--- config.mk ---
export PLATFORM = asap7
export DESIGN_NAME = load_store_unit_flat
export DESIGN_NICKNAME = d
export VERILOG_FILES = /design/src/rtl/mips_mem_pkg.sv /design/src/rtl/load_store_unit_if.sv /design/src/rtl/lsu_lane_align.sv /design/src/rtl/load_store_unit.sv /design/src/flat_wrapper.sv
export SDC_FILE = /design/constraint.sdc
export NUM_CORES = 1
export LEC_CHECK = 0
export ABC_CLOCK_PERIOD_IN_PS = 385
export BUFFER_PORTS_ARGS = -buffer_cell BUFx2_ASAP7_75t_R
export CORE_MARGIN = 2
export CORE_UTILIZATION = 35
export CORNER = TC
export DETAILED_ROUTE_END_ITERATION = 8
export HOLD_SLACK_MARGIN = 5.0
export PLACE_DENSITY = 0.58
export SETUP_SLACK_MARGIN = 20.0
export SLEW_MARGIN = 0
export SYNTH_ARGS = -nofsm -noshare
export SYNTH_HDL_FRONTEND = slang
export SYNTH_SLANG_ARGS = --single-unit
--- constraint.sdc ---
# times in ps, capacitances in fF
create_clock -name clk -period 385 [get_ports clk]
set_input_delay 19.25 -clock clk [delete_from_list [all_inputs] [get_ports clk]]
set_output_delay 19.25 -clock clk [all_outputs]
set_load 0.5 [all_outputs]
--- src/rtl/mips_mem_pkg.sv ---
// mips_mem_pkg: shared size encodings, FSM states and memory depth for the load/store unit.
package mips_mem_pkg;
   localparam int MEM_WORDS_DEFAULT = 64;
   typedef enum logic [1:0] {SZ_BYTE = 2'b00, SZ_HALF = 2'b01, SZ_WORD = 2'b10, SZ_RSVD = 2'b11} size_e;
   typedef enum logic [2:0] {IDLE, LOAD, RD, WR, RESP} state_e;
endpackage

--- src/rtl/load_store_unit_if.sv ---
// load_store_unit_if: request/response handshake between the MEM stage and the load/store unit.
interface load_store_unit_if;
   logic        req_valid;
   logic        req_ready;
   logic        req_write;
   logic [1:0]  req_size;
   logic        req_unsigned;
   logic [31:0] req_addr;
   logic [31:0] req_wdata;
   logic        resp_valid;
   logic [31:0] resp_rdata;
   logic        resp_error;
   modport master (output req_valid, req_write, req_size, req_unsigned, req_addr, req_wdata,
                   input req_ready, resp_valid, resp_rdata, resp_error);
   modport slave (input req_valid, req_write, req_size, req_unsigned, req_addr, req_wdata,
                  output req_ready, resp_valid, resp_rdata, resp_error);
endinterface

--- src/rtl/lsu_lane_align.sv ---
// lsu_lane_align: little-endian lane extract/extend for loads and lane merge for sub-word stores.
module lsu_lane_align
   import mips_mem_pkg::*;
(
   input  logic [1:0]  i_off,
   input  logic [1:0]  i_size,
   input  logic        i_unsigned,
   input  logic [31:0] i_rdata,
   input  logic [31:0] i_wdata,
   output logic [31:0] o_ldata,
   output logic [31:0] o_merged
);
   logic [7:0]  w_byte;
   logic [15:0] w_half;
   always_comb begin
      w_byte   = i_rdata[{i_off, 3'b000} +: 8];
      w_half   = i_off[1] ? i_rdata[31:16] : i_rdata[15:0];
      o_ldata  = i_size == SZ_BYTE ? {{24{w_byte[7] & ~i_unsigned}}, w_byte}
               : i_size == SZ_HALF ? {{16{w_half[15] & ~i_unsigned}}, w_half} : i_rdata;
      o_merged = i_wdata;
      if (i_size == SZ_BYTE) begin
         o_merged = i_rdata;
         o_merged[{i_off, 3'b000} +: 8] = i_wdata[7:0];
      end else if (i_size == SZ_HALF) begin
         o_merged = i_rdata;
         o_merged[{i_off[1], 4'b0000} +: 16] = i_wdata[15:0];
      end
   end
endmodule

--- src/rtl/load_store_unit.sv ---
// load_store_unit: sequences MEM-stage loads/stores onto a word-only data memory,
// doing read-modify-write for sub-word stores and rejecting bad accesses.
module load_store_unit
   import mips_mem_pkg::*;
#(
   parameter int MEM_WORDS = MEM_WORDS_DEFAULT
) (
   input  logic               clk,
   input  logic               rst_n,
   load_store_unit_if.slave   bus,
   output logic               MemWrite,
   output logic [31:0]        Address,
   output logic [31:0]        WriteData,
   input  logic [31:0]        ReadData
);
   state_e      r_state;
   logic [31:0] r_addr, r_wdata, r_merge, r_rdata;
   logic [1:0]  r_size;
   logic        r_unsigned, r_error;
   logic        w_err;
   logic [31:0] w_ldata, w_merged;

   assign w_err = bus.req_size == SZ_RSVD
                | (bus.req_size == SZ_HALF & bus.req_addr[0])
                | (bus.req_size == SZ_WORD & |bus.req_addr[1:0])
                | bus.req_addr >= 32'(4 * MEM_WORDS);

   lsu_lane_align u_align (
      .i_off      (r_addr[1:0]),
      .i_size     (r_size),
      .i_unsigned (r_unsigned),
      .i_rdata    (ReadData),
      .i_wdata    (r_wdata),
      .o_ldata    (w_ldata),
      .o_merged   (w_merged)
   );

   // The merge register doubles as the write-data register so WriteData holds between stores.
   always_ff @(posedge clk or negedge rst_n) begin
      if (!rst_n) begin
         r_state    <= IDLE;
         r_addr     <= '0;
         r_wdata    <= '0;
         r_merge    <= '0;
         r_rdata    <= '0;
         r_size     <= '0;
         r_unsigned <= 1'b0;
         r_error    <= 1'b0;
      end else begin
         case (r_state)
            IDLE: if (bus.req_valid) begin
               r_addr     <= bus.req_addr;
               r_size     <= bus.req_size;
               r_unsigned <= bus.req_unsigned;
               r_wdata    <= bus.req_wdata;
               r_error    <= w_err;
               r_rdata    <= '0;
               r_state    <= w_err ? RESP : !bus.req_write ? LOAD : bus.req_size == SZ_WORD ? WR : RD;
               if (!w_err && bus.req_write && bus.req_size == SZ_WORD) r_merge <= bus.req_wdata;
            end
            LOAD: begin
               r_rdata <= w_ldata;
               r_state <= RESP;
            end
            RD: begin
               r_merge <= w_merged;
               r_state <= WR;
            end
            WR:      r_state <= RESP;
            default: r_state <= IDLE;
         endcase
      end
   end

   assign bus.req_ready  = r_state == IDLE;
   assign bus.resp_valid = r_state == RESP;
   assign bus.resp_rdata = r_rdata;
   assign bus.resp_error = r_error;
   assign MemWrite       = r_state == WR;
   assign Address        = r_addr;
   assign WriteData      = r_merge;
endmodule
--- src/flat_wrapper.sv ---
// flat-port wrapper written by rule: the top's interface ports become plain ports
module load_store_unit_flat import mips_mem_pkg::*;
#(
   parameter int MEM_WORDS = MEM_WORDS_DEFAULT
)
  (clk, rst_n, MemWrite, Address, WriteData, ReadData, bus_req_valid, bus_req_write, bus_req_size, bus_req_unsigned, bus_req_addr, bus_req_wdata, bus_req_ready, bus_resp_valid, bus_resp_rdata, bus_resp_error);
  load_store_unit_if bus_i ();
  input  logic clk;
  input  logic rst_n;
  output logic MemWrite;
  output logic [31:0] Address;
  output logic [31:0] WriteData;
  input  logic [31:0] ReadData;
  input wire logic [$bits(bus_i.req_valid)-1:0] bus_req_valid;
  input wire logic [$bits(bus_i.req_write)-1:0] bus_req_write;
  input wire logic [$bits(bus_i.req_size)-1:0] bus_req_size;
  input wire logic [$bits(bus_i.req_unsigned)-1:0] bus_req_unsigned;
  input wire logic [$bits(bus_i.req_addr)-1:0] bus_req_addr;
  input wire logic [$bits(bus_i.req_wdata)-1:0] bus_req_wdata;
  output wire logic [$bits(bus_i.req_ready)-1:0] bus_req_ready;
  output wire logic [$bits(bus_i.resp_valid)-1:0] bus_resp_valid;
  output wire logic [$bits(bus_i.resp_rdata)-1:0] bus_resp_rdata;
  output wire logic [$bits(bus_i.resp_error)-1:0] bus_resp_error;
  assign bus_i.req_valid = bus_req_valid;
  assign bus_i.req_write = bus_req_write;
  assign bus_i.req_size = bus_req_size;
  assign bus_i.req_unsigned = bus_req_unsigned;
  assign bus_i.req_addr = bus_req_addr;
  assign bus_i.req_wdata = bus_req_wdata;
  assign bus_req_ready = bus_i.req_ready;
  assign bus_resp_valid = bus_i.resp_valid;
  assign bus_resp_rdata = bus_i.resp_rdata;
  assign bus_resp_error = bus_i.resp_error;
  load_store_unit #(.MEM_WORDS(MEM_WORDS)) u_core (.clk(clk), .rst_n(rst_n), .bus(bus_i), .MemWrite(MemWrite), .Address(Address), .WriteData(WriteData), .ReadData(ReadData));
endmodule
## Yosys cells after proc, flatten, opt, wreduce, memory -nomap -nowiden

Index checks and enable logic that the tools add are counted.

| word-level totals | value |
|---|---|
| register bits | 135 |

| cells by class | value |
|---|---|
| $lt $le $gt $ge | 1 |
| equality and inequality tests | 10 |
| mux-type cells | 17 |
| $add $sub $neg | 2 |
| reduce and logical (&&, ||, !) cells | 12 |
| bitwise gates (word level) | 8 |
| shift operators | 5 |

Operators with widths:

| cell | count |
|---|---|
| $mux W32 | 7 |
| $pmux W32 S2 | 2 |
| $bwmux W32 | 2 |
| $ge A32 B9 Y1 const B | 1 |
| $shift A16 B7 Y32 const A | 1 |
| $shift A8 B7 Y32 const A | 1 |
| $shiftx A16 B7 Y32 | 1 |
| $shiftx A32 B6 Y8 | 1 |
| $shiftx A8 B7 Y32 | 1 |
| $mux W16 | 1 |
| $neg A5 Y7 | 2 |
| $mux W3 | 3 |
| $pmux W3 S3 | 1 |
| $eq A3 B2 Y1 const B | 2 |
| $and A1 B1 Y1 | 4 |
| $eq A2 B1 Y1 const B | 2 |
| $eq A2 B2 Y1 const B | 2 |
| $reduce_and A2 Y1 | 2 |
| $reduce_bool A2 Y1 | 2 |
| $reduce_or A2 Y1 | 2 |
| $eq A3 B1 Y1 const B | 1 |
| $eq A3 B3 Y1 const B | 1 |
| $logic_not A3 Y1 | 1 |
| $or A1 B1 Y1 | 3 |
| other kinds (8) | 9 |

## Longest topological paths before layout

Gate-level depths: netlist (run 1).

| logic depth | value |
|---|---|
| depth after elaboration | 11 |
| gate-level depth with buffers | 8 |
| gate-level depth less buffers | 5 |

## Cells and area by module

From an unflattened synthesis (run 1), not the netlist that was laid out.

| second synthesis, totals | value |
|---|---|
| cell total of the unflattened synthesis | 980 |
| area total of the unflattened synthesis | 125.140 um2 |

By module, submodules not included:

| module | area each (um2) | instances | cells each |
|---|---|---|---|
| load_store_unit | 95.980 | 1 | 680 |
| lsu_lane_align | 29.160 | 1 | 300 |

## Worst setup path after synthesis (run 1)

No wires, ideal clock.

| timing | value |
|---|---|
| path type | register to register |
| from | register u_core.r_addr[1], in the netlist u_core.Address[1] |
| to | register u_core.r_merge[6], in the netlist u_core.WriteData[6] |
| buffers on the path | 2 |
| stages on the path, launching flop included | 8 |
| setup time | 18.8 ps |
| data required time | 366.2 ps |
| path slack | 98.9 ps |
| arrival time | 267.4 ps |
| path through | DFFASRHQNx1 -> BUFx2 -> AND4x1 -> AOI211x1 -> BUFx2 -> AND2x2 -> OA31x2 -> AO21x2 |

| between the ends | value |
|---|---|
| cells in the longest elaborated chain, start to end | 6 |

Ends and longest elaborated chain:

| item | RTL line | text |
|---|---|---|
| start: declaration | load_store_unit.sv:17 | `logic [31:0] r_addr, r_wdata, r_merge, r_rdata;` |
| start signal: assignment | load_store_unit.sv:52 | `r_addr <= bus.req_addr;` |
| $neg A5 Y7 | lsu_lane_align.sv:26 | `o_merged[{i_off[1], 4'b0000} +: 16] = i_wdata[15:0];` |
| $shiftx A16 B7 Y32 / $shift A16 B7 Y32 (equally long branches) | lsu_lane_align.sv:26 |  |
| $bwmux W32 | lsu_lane_align.sv:26 |  |
| $mux W32 | lsu_lane_align.sv:24 | `end else if (i_size == SZ_HALF) begin` |
| $mux W32 (*) | lsu_lane_align.sv:21 | `if (i_size == SZ_BYTE) begin` |
| $pmux W32 S2 (*) | load_store_unit.sv:50 | `case (r_state)` |
| end signal: assignment | load_store_unit.sv:59 | `if (!w_err && bus.req_write && bus.req_size == SZ_WORD) r_merge <= bus.req_wdata;` |
| end signal: assignment | load_store_unit.sv:66 | `r_merge <= w_merged;` |
| end: declaration | load_store_unit.sv:17 |  |

Mark *: on every way between the ends. The rest lies on a longest branch, timed or not.
A chain may end at the register's enable or synchronous reset.

## Final worst setup path (run 1)

| timing | value |
|---|---|
| from | register u_core.r_state[1] |
| to | output bus_req_ready |

| between the ends | value |
|---|---|
| cells in the longest elaborated chain, start to end | 1 |

Ends and longest elaborated chain:

| item | RTL line | text |
|---|---|---|
| start: declaration | load_store_unit.sv:16 | `state_e r_state;` |
| start signal: assignment | load_store_unit.sv:58 | `r_state <= w_err ? RESP : !bus.req_write ? LOAD : bus.req_size == SZ_WORD ? WR : RD;` |
| $logic_not A3 Y1 | load_store_unit.sv:75 | `assign bus.req_ready = r_state == IDLE;` |
| end: declaration | flat_wrapper.sv:20 | `output wire logic [$bits(bus_i.req_ready)-1:0] bus_req_ready;` |

Every way passes these cells.

==> impl_metrics.env, run 1 <==
export IMPL_status="complete, no violations"
export IMPL_crit_type="reg2out"
export IMPL_cts_tree="done"
export IMPL_gp_congestion=0.5878
export IMPL_max_cap_violations=0
export IMPL_synth_seq_area_share_pct=40.75
export IMPL_root_buffer="BUFx4"
export IMPL_ys_types=31
export IMPL_vias=11683
export IMPL_htree_levels=4
export IMPL_synth_warnings=1
export IMPL_syn_avg_cell_area_um2=0.1325
export IMPL_netlist_top_cells_area="DFFASRHQNx1 (41%), AO21x1 (8.9%), OA21x2 (6.3%)"
export IMPL_place_hpwl_um=2923
export IMPL_die_y_um=22.94
export IMPL_syn_area_um2=125.6
export IMPL_cts_post_setup_buffers_inserted=0
export IMPL_postRouteAntennaNets=0
export IMPL_hold_viol=0
export IMPL_crit_path_end_kind="primary output"
export IMPL_rows=69
export IMPL_drive_above_1_share_pct=51.47
export IMPL_wire_per_inst_um=2.470
export IMPL_slew_viol_final=0
export IMPL_fin_skew_ps=5.430
export IMPL_cts_path_max_buffers=2
export IMPL_core_um2=351.1
export IMPL_port_buffers=202
export IMPL_worstMarginPinSlew_ps=162.3
export IMPL_ys_ff_latch=135
export IMPL_async_reset_ff_share_pct=100.0
export IMPL_yosysMostFrequentCell="DFFASRHQNx1"
export IMPL_synth_top_flop_cell="DFFASRHQNx1"
export IMPL_drt_iter0_markers=366
export IMPL_synth_cells=948
export IMPL_grt_usage_pct=9.127
export IMPL_viasPerCell=7.000
export IMPL_grt_pass1_vias=10504
export IMPL_start_util_pct=35.77
export IMPL_crit_chain="AND3x1 > BUFx4 > BUFx2"
export IMPL_clk_pin_slew_ps=16
export IMPL_peakVddDrop_v=0.003617
export IMPL_die_x_um=22.94
export IMPL_rsz0062_at_grt="false"
export IMPL_max_stage_delay_ps=85
export IMPL_syn_to_final_growth_pct=36.87
export IMPL_stdcell_area_um2=171.9
export IMPL_synth_commonest_cells="DFFASRHQNx1 (135), AO21x1 (128), INVx1 (121)"
export IMPL_critPathBufInv=2
export IMPL_setup_viol=0
export IMPL_n_antenna_cell=0
export IMPL_fin_util_pct=48.96
export IMPL_fin_ws_ps=31.63
export IMPL_yosys_area_top_type_share_pct=40.75
export IMPL_max_freq_mhz=2830
export IMPL_io_pins=203
export IMPL_hp_class="in2reg"
export IMPL_finalCritPeriodShare_pct=91.78
export IMPL_path_max_fanout=43
export IMPL_powerDensity_mw_per_mm2=6778
export IMPL_cpLargestDelayFamily="buffers and inverters"
export IMPL_fin_crit_ps=353.4
export IMPL_worst_path_max_delay_cell="DFFASRHQNx1"
export IMPL_routed_wl_um=4122
export IMPL_power_mw=1.165
export IMPL_place_ws_ps=48.60
export IMPL_overflow=0
export IMPL_clkLatencyLatePin_ps=87
export IMPL_numCtsBuffers=17
export IMPL_grt_pass1_wl_um=6059
export IMPL_synth_largest_area_cell="DFFASRHQNx1"
export IMPL_placed_cell_area_um2=146.6
export IMPL_grt_max_degree=75
export IMPL_worstPathArrival_ps=334
export IMPL_cts_sinks=135
export IMPL_cp_required_ps=366
export IMPL_dr_pass1_iters=6
export IMPL_finalNetCount=1621
export IMPL_slew_headroom_pct=49.27
export IMPL_critPathLaunchType="flop"
export IMPL_power_leakage_nw=133.7
export IMPL_setup_tns_ps=0
export IMPL_die_area_um2=526.3
export IMPL_drc=0
==> routing by layer <==
layer / routed length, um / global-route usage, % / up-vias
M2: 1452 / 19.56 / 6431
M5: 140 / 2.312 / 0
M7: 0 / 0 / -
M1: - / - / 4295
M3: 2033 / 18.48 / 824
M4: 495 / 4.070 / 133
M6: 0 / 0 / 0
==> layout by cell type (no fill, tap or decap), types with 3 or more instances in the layout <==
cell,instances
OA222x2,8
OR4x1,13
BUFx10,18
OR5x1,4
AO21x2,14
AO221x1,8
BUFx6f,7
OAI21x1,9
BUFx3,19
TIEHIx1,135
BUFx4,3
INVx3,3
OA211x2,56
BUFx8,6
BUFx2,476
OAI22x1,8
AO32x1,6
OA21x2,78
AND3x1,59
AO21x1,128
OR3x1,12
AOI21x1,16
DFFASRHQNx1,135
NAND2x1,36
NOR2x1,37
AND2x2,48
OA31x2,24
INVx1,121
OR2x2,23
AND4x1,13
==> stage by stage <==
step | hold slack (ps) | cells
6_report | 9.280 | 1669
5_1_grt | 5.072 | 1669
3_3_place_gp | 44.31 | 1364
3_5_place_dp | 44.65 | 1364
4_1_cts | 5.133 | 1665
2_1_floorplan | -1.913 | 1082
==> worst register-to-register path, stage by stage, from the launching register on <==
cell,delay [ps]
DFFASRHQNx1,64
BUFx6f,55
AND2x2,40
AO211x2,27
AO32x1,25
AO21x1,64
OA21x2,48
==> report_power, final <==
part,internal (mW),switching [mW]
sequential,0.335,0.0247
clock,0.259,0.170
combinational,0.190,0.186
total,0.784,0.381
==> cell type report <==
| type | instances | area, um2 |
|---|---|---|
| multi-input combinational | 606 | 62.69 |
| clock buffer | 27 | 4.870 |
| sequential | 135 | 51.18 |
| fill | 1868 | 179.2 |
| inverter | 121 | 5.293 |
| tie | 135 | 5.905 |
| tap | 138 | 4.024 |
| clock inverter | 5 | 0.3937 |
| timing repair buffer | 502 | 37.54 |
==> state kept, by name, indices dropped and copies added (netlist names) <==
name and cells:
u_core.r_size 2, u_core.WriteData 32, u_core.r_unsigned 1, u_core.bus.resp_rdata 32
u_core.bus.resp_error 1, u_core.r_state 3, u_core.Address 32, u_core.r_wdata 32
==> cell families (layout without fill, tap and decap cells) <==
logic type | after synthesis | count (layout) | synth area share (%)
compound gates | 361 | 361 | 32.46
other cells | 1 | 135 | 0.03483
buf+inv | 206 | 655 | 9.299
flops | 135 | 135 | 40.75
simple gates | 245 | 245 | 17.46
==> what timing repair did <==
item                       in CTS  in global routing
hold endpoints to repair      189                  5
setup endpoints to repair       0                  1
hold buffers                  269                  4
==> final timing paths <==
path	startpoint	end	slack, ps	cells after the start
max reg2reg	u_core.Address[1]$_DFFE_PN0P_	u_core.bus.resp_rdata[21]$_DFFE_PN0P_	42	6
max	u_core.r_state[1]$_DFFE_PN0P_	bus_req_ready	32	3
min	bus_req_write	u_core.r_state[1]$_DFFE_PN0P_	9	6
min in group asynchronous	rst_n	u_core.WriteData[25]$_DFFE_PN0P_	15	5
min reg2reg	u_core.Address[29]$_DFFE_PN0P_	u_core.Address[29]$_DFFE_PN0P_	69	2
max in group asynchronous	rst_n	u_core.Address[21]$_DFFE_PN0P_	308	5
No activity file was read; power rests on OpenSTA's default activity.
==> inputs of run 2 (changes only) <==
- CTS_BUF_LIST: not set -> BUFx8_ASAP7_75t_R
==> impl_metrics.env, run 2 (synthesis results as in run 1) <==
export IMPL_n_antenna_cell=0
export IMPL_max_freq_mhz=2953
export IMPL_finalNetCount=1490
export IMPL_max_stage_delay_ps=64
export IMPL_nFillCells=1903
export IMPL_hold_viol=0
export IMPL_die_area_um2=526.3
export IMPL_drive_above_1_share_pct=46.71
export IMPL_syn_to_final_growth_pct=28.56
export IMPL_path_max_fanout=74
export IMPL_peakVddDrop_v=0.003592
export IMPL_grt_pass1_wl_um=5852
export IMPL_drt_iter0_markers=338
export IMPL_crit_path_end_kind="flop"
export IMPL_r2r_slack_ps=46
export IMPL_final_cell_mix="BUFx2 (343), DFFASRHQNx1 (135), TIEHIx1 (135), AO21x1 (128), INVx1 (124)"
export IMPL_holdBufCountCts=137
export IMPL_vias=11067
export IMPL_cp_required_ps=430
export IMPL_port_buffers=202
export IMPL_wl_m2_um=1380
export IMPL_cts_sinks=135
export IMPL_io_pins=203
export IMPL_grt_usage_pct=8.888
export IMPL_critPathBufInv=1
export IMPL_numCtsBuffers=17
export IMPL_worstPathArrival_ps=384
export IMPL_fin_crit_ps=338.6
export IMPL_finalCritPeriodShare_pct=87.95
export IMPL_rows=69
export IMPL_drc=0
export IMPL_worst_path_max_delay_cell="DFFASRHQNx1"
export IMPL_wl_m4_um=519
export IMPL_power_leakage_nw=121.7
export IMPL_crit_type="reg2reg"
export IMPL_viasPerCell=7.196
export IMPL_power_mw=1.068
export IMPL_dr_pass1_iters=4
export IMPL_slew_viol_final=0
export IMPL_routed_wl_um=4001
export IMPL_root_buffer="BUFx8"
export IMPL_die_y_um=22.94
export IMPL_fin_util_pct=45.99
export IMPL_max_cap_violations=0
export IMPL_grt_max_degree=75
export IMPL_cts_tree="done"
export IMPL_place_hpwl_um=2923
export IMPL_gp_congestion=0.5878
export IMPL_slew_headroom_pct=48.02
export IMPL_fin_skew_ps=4.404
export IMPL_start_util_pct=35.77
export IMPL_die_x_um=22.94
export IMPL_clk_pin_slew_ps=16
export IMPL_cts_resized=0
export IMPL_overflow=0
export IMPL_htree_levels=4
export IMPL_cts_path_max_buffers=2
export IMPL_cts_post_setup_buffers_inserted=0
export IMPL_hp_class="in2reg"
export IMPL_postRouteAntennaNets=0
export IMPL_crit_chain="BUFx6f > AND2x2 > AO211x2 > AO32x1 > AO21x1 > OA21x2"
export IMPL_setup_viol=0
export IMPL_setup_tns_ps=0
export IMPL_clkLatencyLatePin_ps=65
export IMPL_status="complete, no violations"
export IMPL_m3_length_um=1927
export IMPL_worstMarginPinSlew_ps=166.3
export IMPL_cpLargestDelayFamily="compound AO/OA/AOI/OAI gates"
export IMPL_powerDensity_mw_per_mm2=6618
export IMPL_wire_per_inst_um=2.601
export IMPL_critPathLaunchType="flop"
export IMPL_rsz0062_at_grt="false"
export IMPL_core_um2=351.1
export IMPL_layout_commonest_cell="BUFx2"
export IMPL_grt_pass1_vias=9959
-- run 2: power breakdown --
part           switching (mW)  internal, mW
clock network           0.163         0.200
logic                   0.178         0.167
registers              0.0246         0.335
total                   0.366         0.702
-- run 2: area by class of cell --
type	count	area [um2]	share of cell area [%]
Multi-Input combinational cell	606	62.69	38.83
Sequential cell	135	51.18	31.70
Timing Repair Buffer	371	27.88	17.27
Tie cell	135	5.905	3.657
Inverter	121	5.293	3.278
Tap cell	138	4.024	2.492
Clock buffer	22	3.849	2.384
Clock inverter	10	0.6415	0.3973
-- run 2: metrics by stage --
step	hold slack, ps	cell area [um2]	setup slack [ps]	instances
CTS	5.035	161.1	46.12	1533
floorplan	-1.913	131.5	98.87	1082
global route	5.291	161.5	35.35	1538
global placement	44.31	146.6	54.31	1364
detailed placement	44.65	146.6	48.60	1364
finish	8.382	161.5	46.41	1538
-- run 2: layer usage --
metal	global-route usage, %	part of all wire, %	vias to the layer above
M7	0	0	-
M6	0	0	0
M5	2.830	4.3	2
M4	4.493	13	155
M3	17.44	48	778
M2	18.72	34	6099
M1	-	-	4033
-- run 2: path summary, 6_finish.rpt --
path,to,start,cells after the start
min in group asynchronous,u_core.Address[0]$_DFFE_PN0P_,rst_n,4
max reg2reg,u_core.bus.resp_rdata[21]$_DFFE_PN0P_,u_core.Address[1]$_DFFE_PN0P_,6
min reg2reg,u_core.Address[29]$_DFFE_PN0P_,u_core.Address[29]$_DFFE_PN0P_,2
max in group asynchronous,u_core.r_wdata[3]$_DFFE_PN0P_,rst_n,5
max,u_core.bus.resp_rdata[21]$_DFFE_PN0P_,u_core.Address[1]$_DFFE_PN0P_,6
min,u_core.bus.resp_rdata[24]$_DFFE_PN0P_,ReadData[24],3
-- run 2: tightest hold or removal path, cell delays in order --
cell    delay (ps)
BUFx2           22
AND2x2          22
OA21x2          22
==> inputs of run 3 (changes only) <==
- ABC_CLOCK_PERIOD_IN_PS: 385 -> 322
- clock period: 385 -> 322 ps (I/O delays scaled with it)
==> impl_metrics.env, run 3 (synthesis results as in run 1) <==
export IMPL_root_buffer="BUFx8"
export IMPL_max_freq_mhz=3370
export IMPL_grt_pass1_wl_um=5935
export IMPL_register_area_um2=51.18
export IMPL_powerDensity_mw_per_mm2=7735
export IMPL_multiInputGateArea_um2=62.91
export IMPL_overflow=0
export IMPL_fin_util_pct=46.95
export IMPL_drt_iter0_markers=378
export IMPL_hold_viol=0
export IMPL_rsz0062_at_grt="false"
export IMPL_instances_no_fill=1568
export IMPL_switching_share_pct=35.26
export IMPL_core_um2=351.1
export IMPL_crit_type="reg2reg"
export IMPL_rr_endpoint="u_core.bus.resp_rdata[22]$_DFFE_PN0P_"
export IMPL_status="complete, no violations"
export IMPL_die_y_um=22.94
export IMPL_fin_skew_ps=5.510
export IMPL_fin_crit_ps=296.8
export IMPL_place_ws_ps=11.72
export IMPL_dr_pass1_iters=4
export IMPL_layout_commonest_cell="BUFx2"
export IMPL_nFillCells=1864
export IMPL_worstMarginPinSlew_ps=197.5
export IMPL_peakVddDrop_v=0.003530
export IMPL_viasPerCell=7.102
export IMPL_htree_levels=4
export IMPL_die_x_um=22.94
export IMPL_switchingPower_mw=0.4495
export IMPL_seqPwrFrac_pct=33.5
export IMPL_stdcell_area_um2=164.8
export IMPL_die_area_um2=526.3
export IMPL_slew_headroom_pct=38.28
export IMPL_cts_sinks=135
export IMPL_path_max_fanout=17
export IMPL_setup_tns_ps=0
export IMPL_numCtsBuffers=17
export IMPL_cp_required_ps=380
export IMPL_placed_cell_area_um2=147.9
export IMPL_clockPowerShare_pct=32.9
export IMPL_m2_usage_pct=18.89
export IMPL_syn_to_final_growth_pct=31.25
export IMPL_wire_per_inst_um=2.559
export IMPL_power_mw=1.275
export IMPL_cts_path_max_buffers=2
export IMPL_grtUsagem3_pct=17.60
export IMPL_power_leakage_nw=127.5
export IMPL_timing_rr_start="u_core.Address[1]$_DFFE_PN0P_"
export IMPL_fin_ws_ps=25.23
export IMPL_p_int_mw=0.8254
export IMPL_start_util_pct=35.77
export IMPL_io_pins=203
export IMPL_crit_path_end_kind="flop"
export IMPL_grt_usage_pct=8.942
export IMPL_comb_power_share_pct=33.5
export IMPL_dp_cells=1371
export IMPL_critPathLaunchType="flop"
export IMPL_clkLatencyLatePin_ps=67
export IMPL_r2r_slack_ps=25
export IMPL_finalNetCount=1520
export IMPL_grt_pass1_vias=10222
export IMPL_place_hpwl_um=2901
export IMPL_max_cap_violations=0
export IMPL_slew_viol_final=0
export IMPL_use_m4_pct=4.398
export IMPL_hp_class="in2async"
export IMPL_postRouteAntennaNets=0
export IMPL_port_buffers=202
export IMPL_drive_above_1_share_pct=48.18
export IMPL_vias=11136
export IMPL_drc=0
export IMPL_worstPathArrival_ps=354
export IMPL_cts_tree="done"
export IMPL_reg2regPathDepth=7
export IMPL_routed_wl_um=4013
export IMPL_finalCritPeriodShare_pct=92.16
export IMPL_whs_ps=6.884
export IMPL_setup_viol=0
export IMPL_clk_pin_slew_ps=17
export IMPL_busiest_layer="M2"
export IMPL_rows=69
export IMPL_n_antenna_cell=0
export IMPL_grt_max_degree=61
export IMPL_gp_congestion=0.5713
export IMPL_final_cell_mix="BUFx2 (359), DFFASRHQNx1 (135), TIEHIx1 (135), AO21x1 (128), INVx1 (121)"
-- run 3: cell count changes in the layout (fill, tap and decap cells not counted), moves of 3 or more --
cell and change:
INVx1 -3, BUFx6f +3, BUFx8 -3, INVx3 +3, BUFx3 +4, BUFx2 +16
BUFx10 +3
-- run 3: worst max path at each step --
stage	from	end	slack [ps]	cells after the start
after floorplan	u_core.Address[1]$_DFFE_PN0P_	u_core.WriteData[6]$_DFFE_PN0P_	36	7
after global placement	bus_req_addr[25]	u_core.WriteData[24]$_DFFE_PN0P_	16	7
after detailed placement	bus_req_addr[25]	u_core.WriteData[26]$_DFFE_PN0P_	12	7
after CTS	u_core.r_state[0]$_DFFE_PN0P_	bus_req_ready	24	3
after global routing	u_core.r_size[0]$_DFFE_PN0P_	u_core.WriteData[24]$_DFFE_PN0P_	20	5
final	u_core.Address[1]$_DFFE_PN0P_	u_core.bus.resp_rdata[22]$_DFFE_PN0P_	25	7
-- run 3: power by group through the flow --
stage	combinational [mW]	sequential [mW]	clock [mW]
floorplan	0.290	0.430	0
global placement	0.387	0.435	0
detailed placement	0.388	0.435	0
CTS	0.421	0.427	0.425
global route	0.448	0.429	0.440
finish	0.428	0.428	0.420
-- run 3: area by class of cell --
cell class	count	share of cell area, %
multi-input combinational	606	38.17
sequential	135	31.05
timing repair buffer	401	18.94
tie	135	3.582
inverter	121	3.220
tap	138	2.441
clock buffer	19	2.017
clock inverter	13	0.5926
-- run 3: layer usage --
layer,routed length [um],part of all wire (%)
M2,1424,35
M3,1920,48
M4,490,12
M5,178,4.4
M6,0,0
M7,0,0
-- run 3: worst max-delay path: stages, from the launching register on --
cell	delay [ps]
DFFASRHQNx1	76
BUFx10	39
AND2x2	25
AO211x2	27
AO32x1	33
AO21x1	21
BUFx3	29
OA21x2	30
-- run 3: repair_timing --
item,in CTS,in global routing
hold endpoints to repair,144,3
pin swaps,1,17
resized for setup,3,12
setup buffers,2,4
cloned,0,1
hold buffers,155,3
endpoints found under the setup margin,3,52
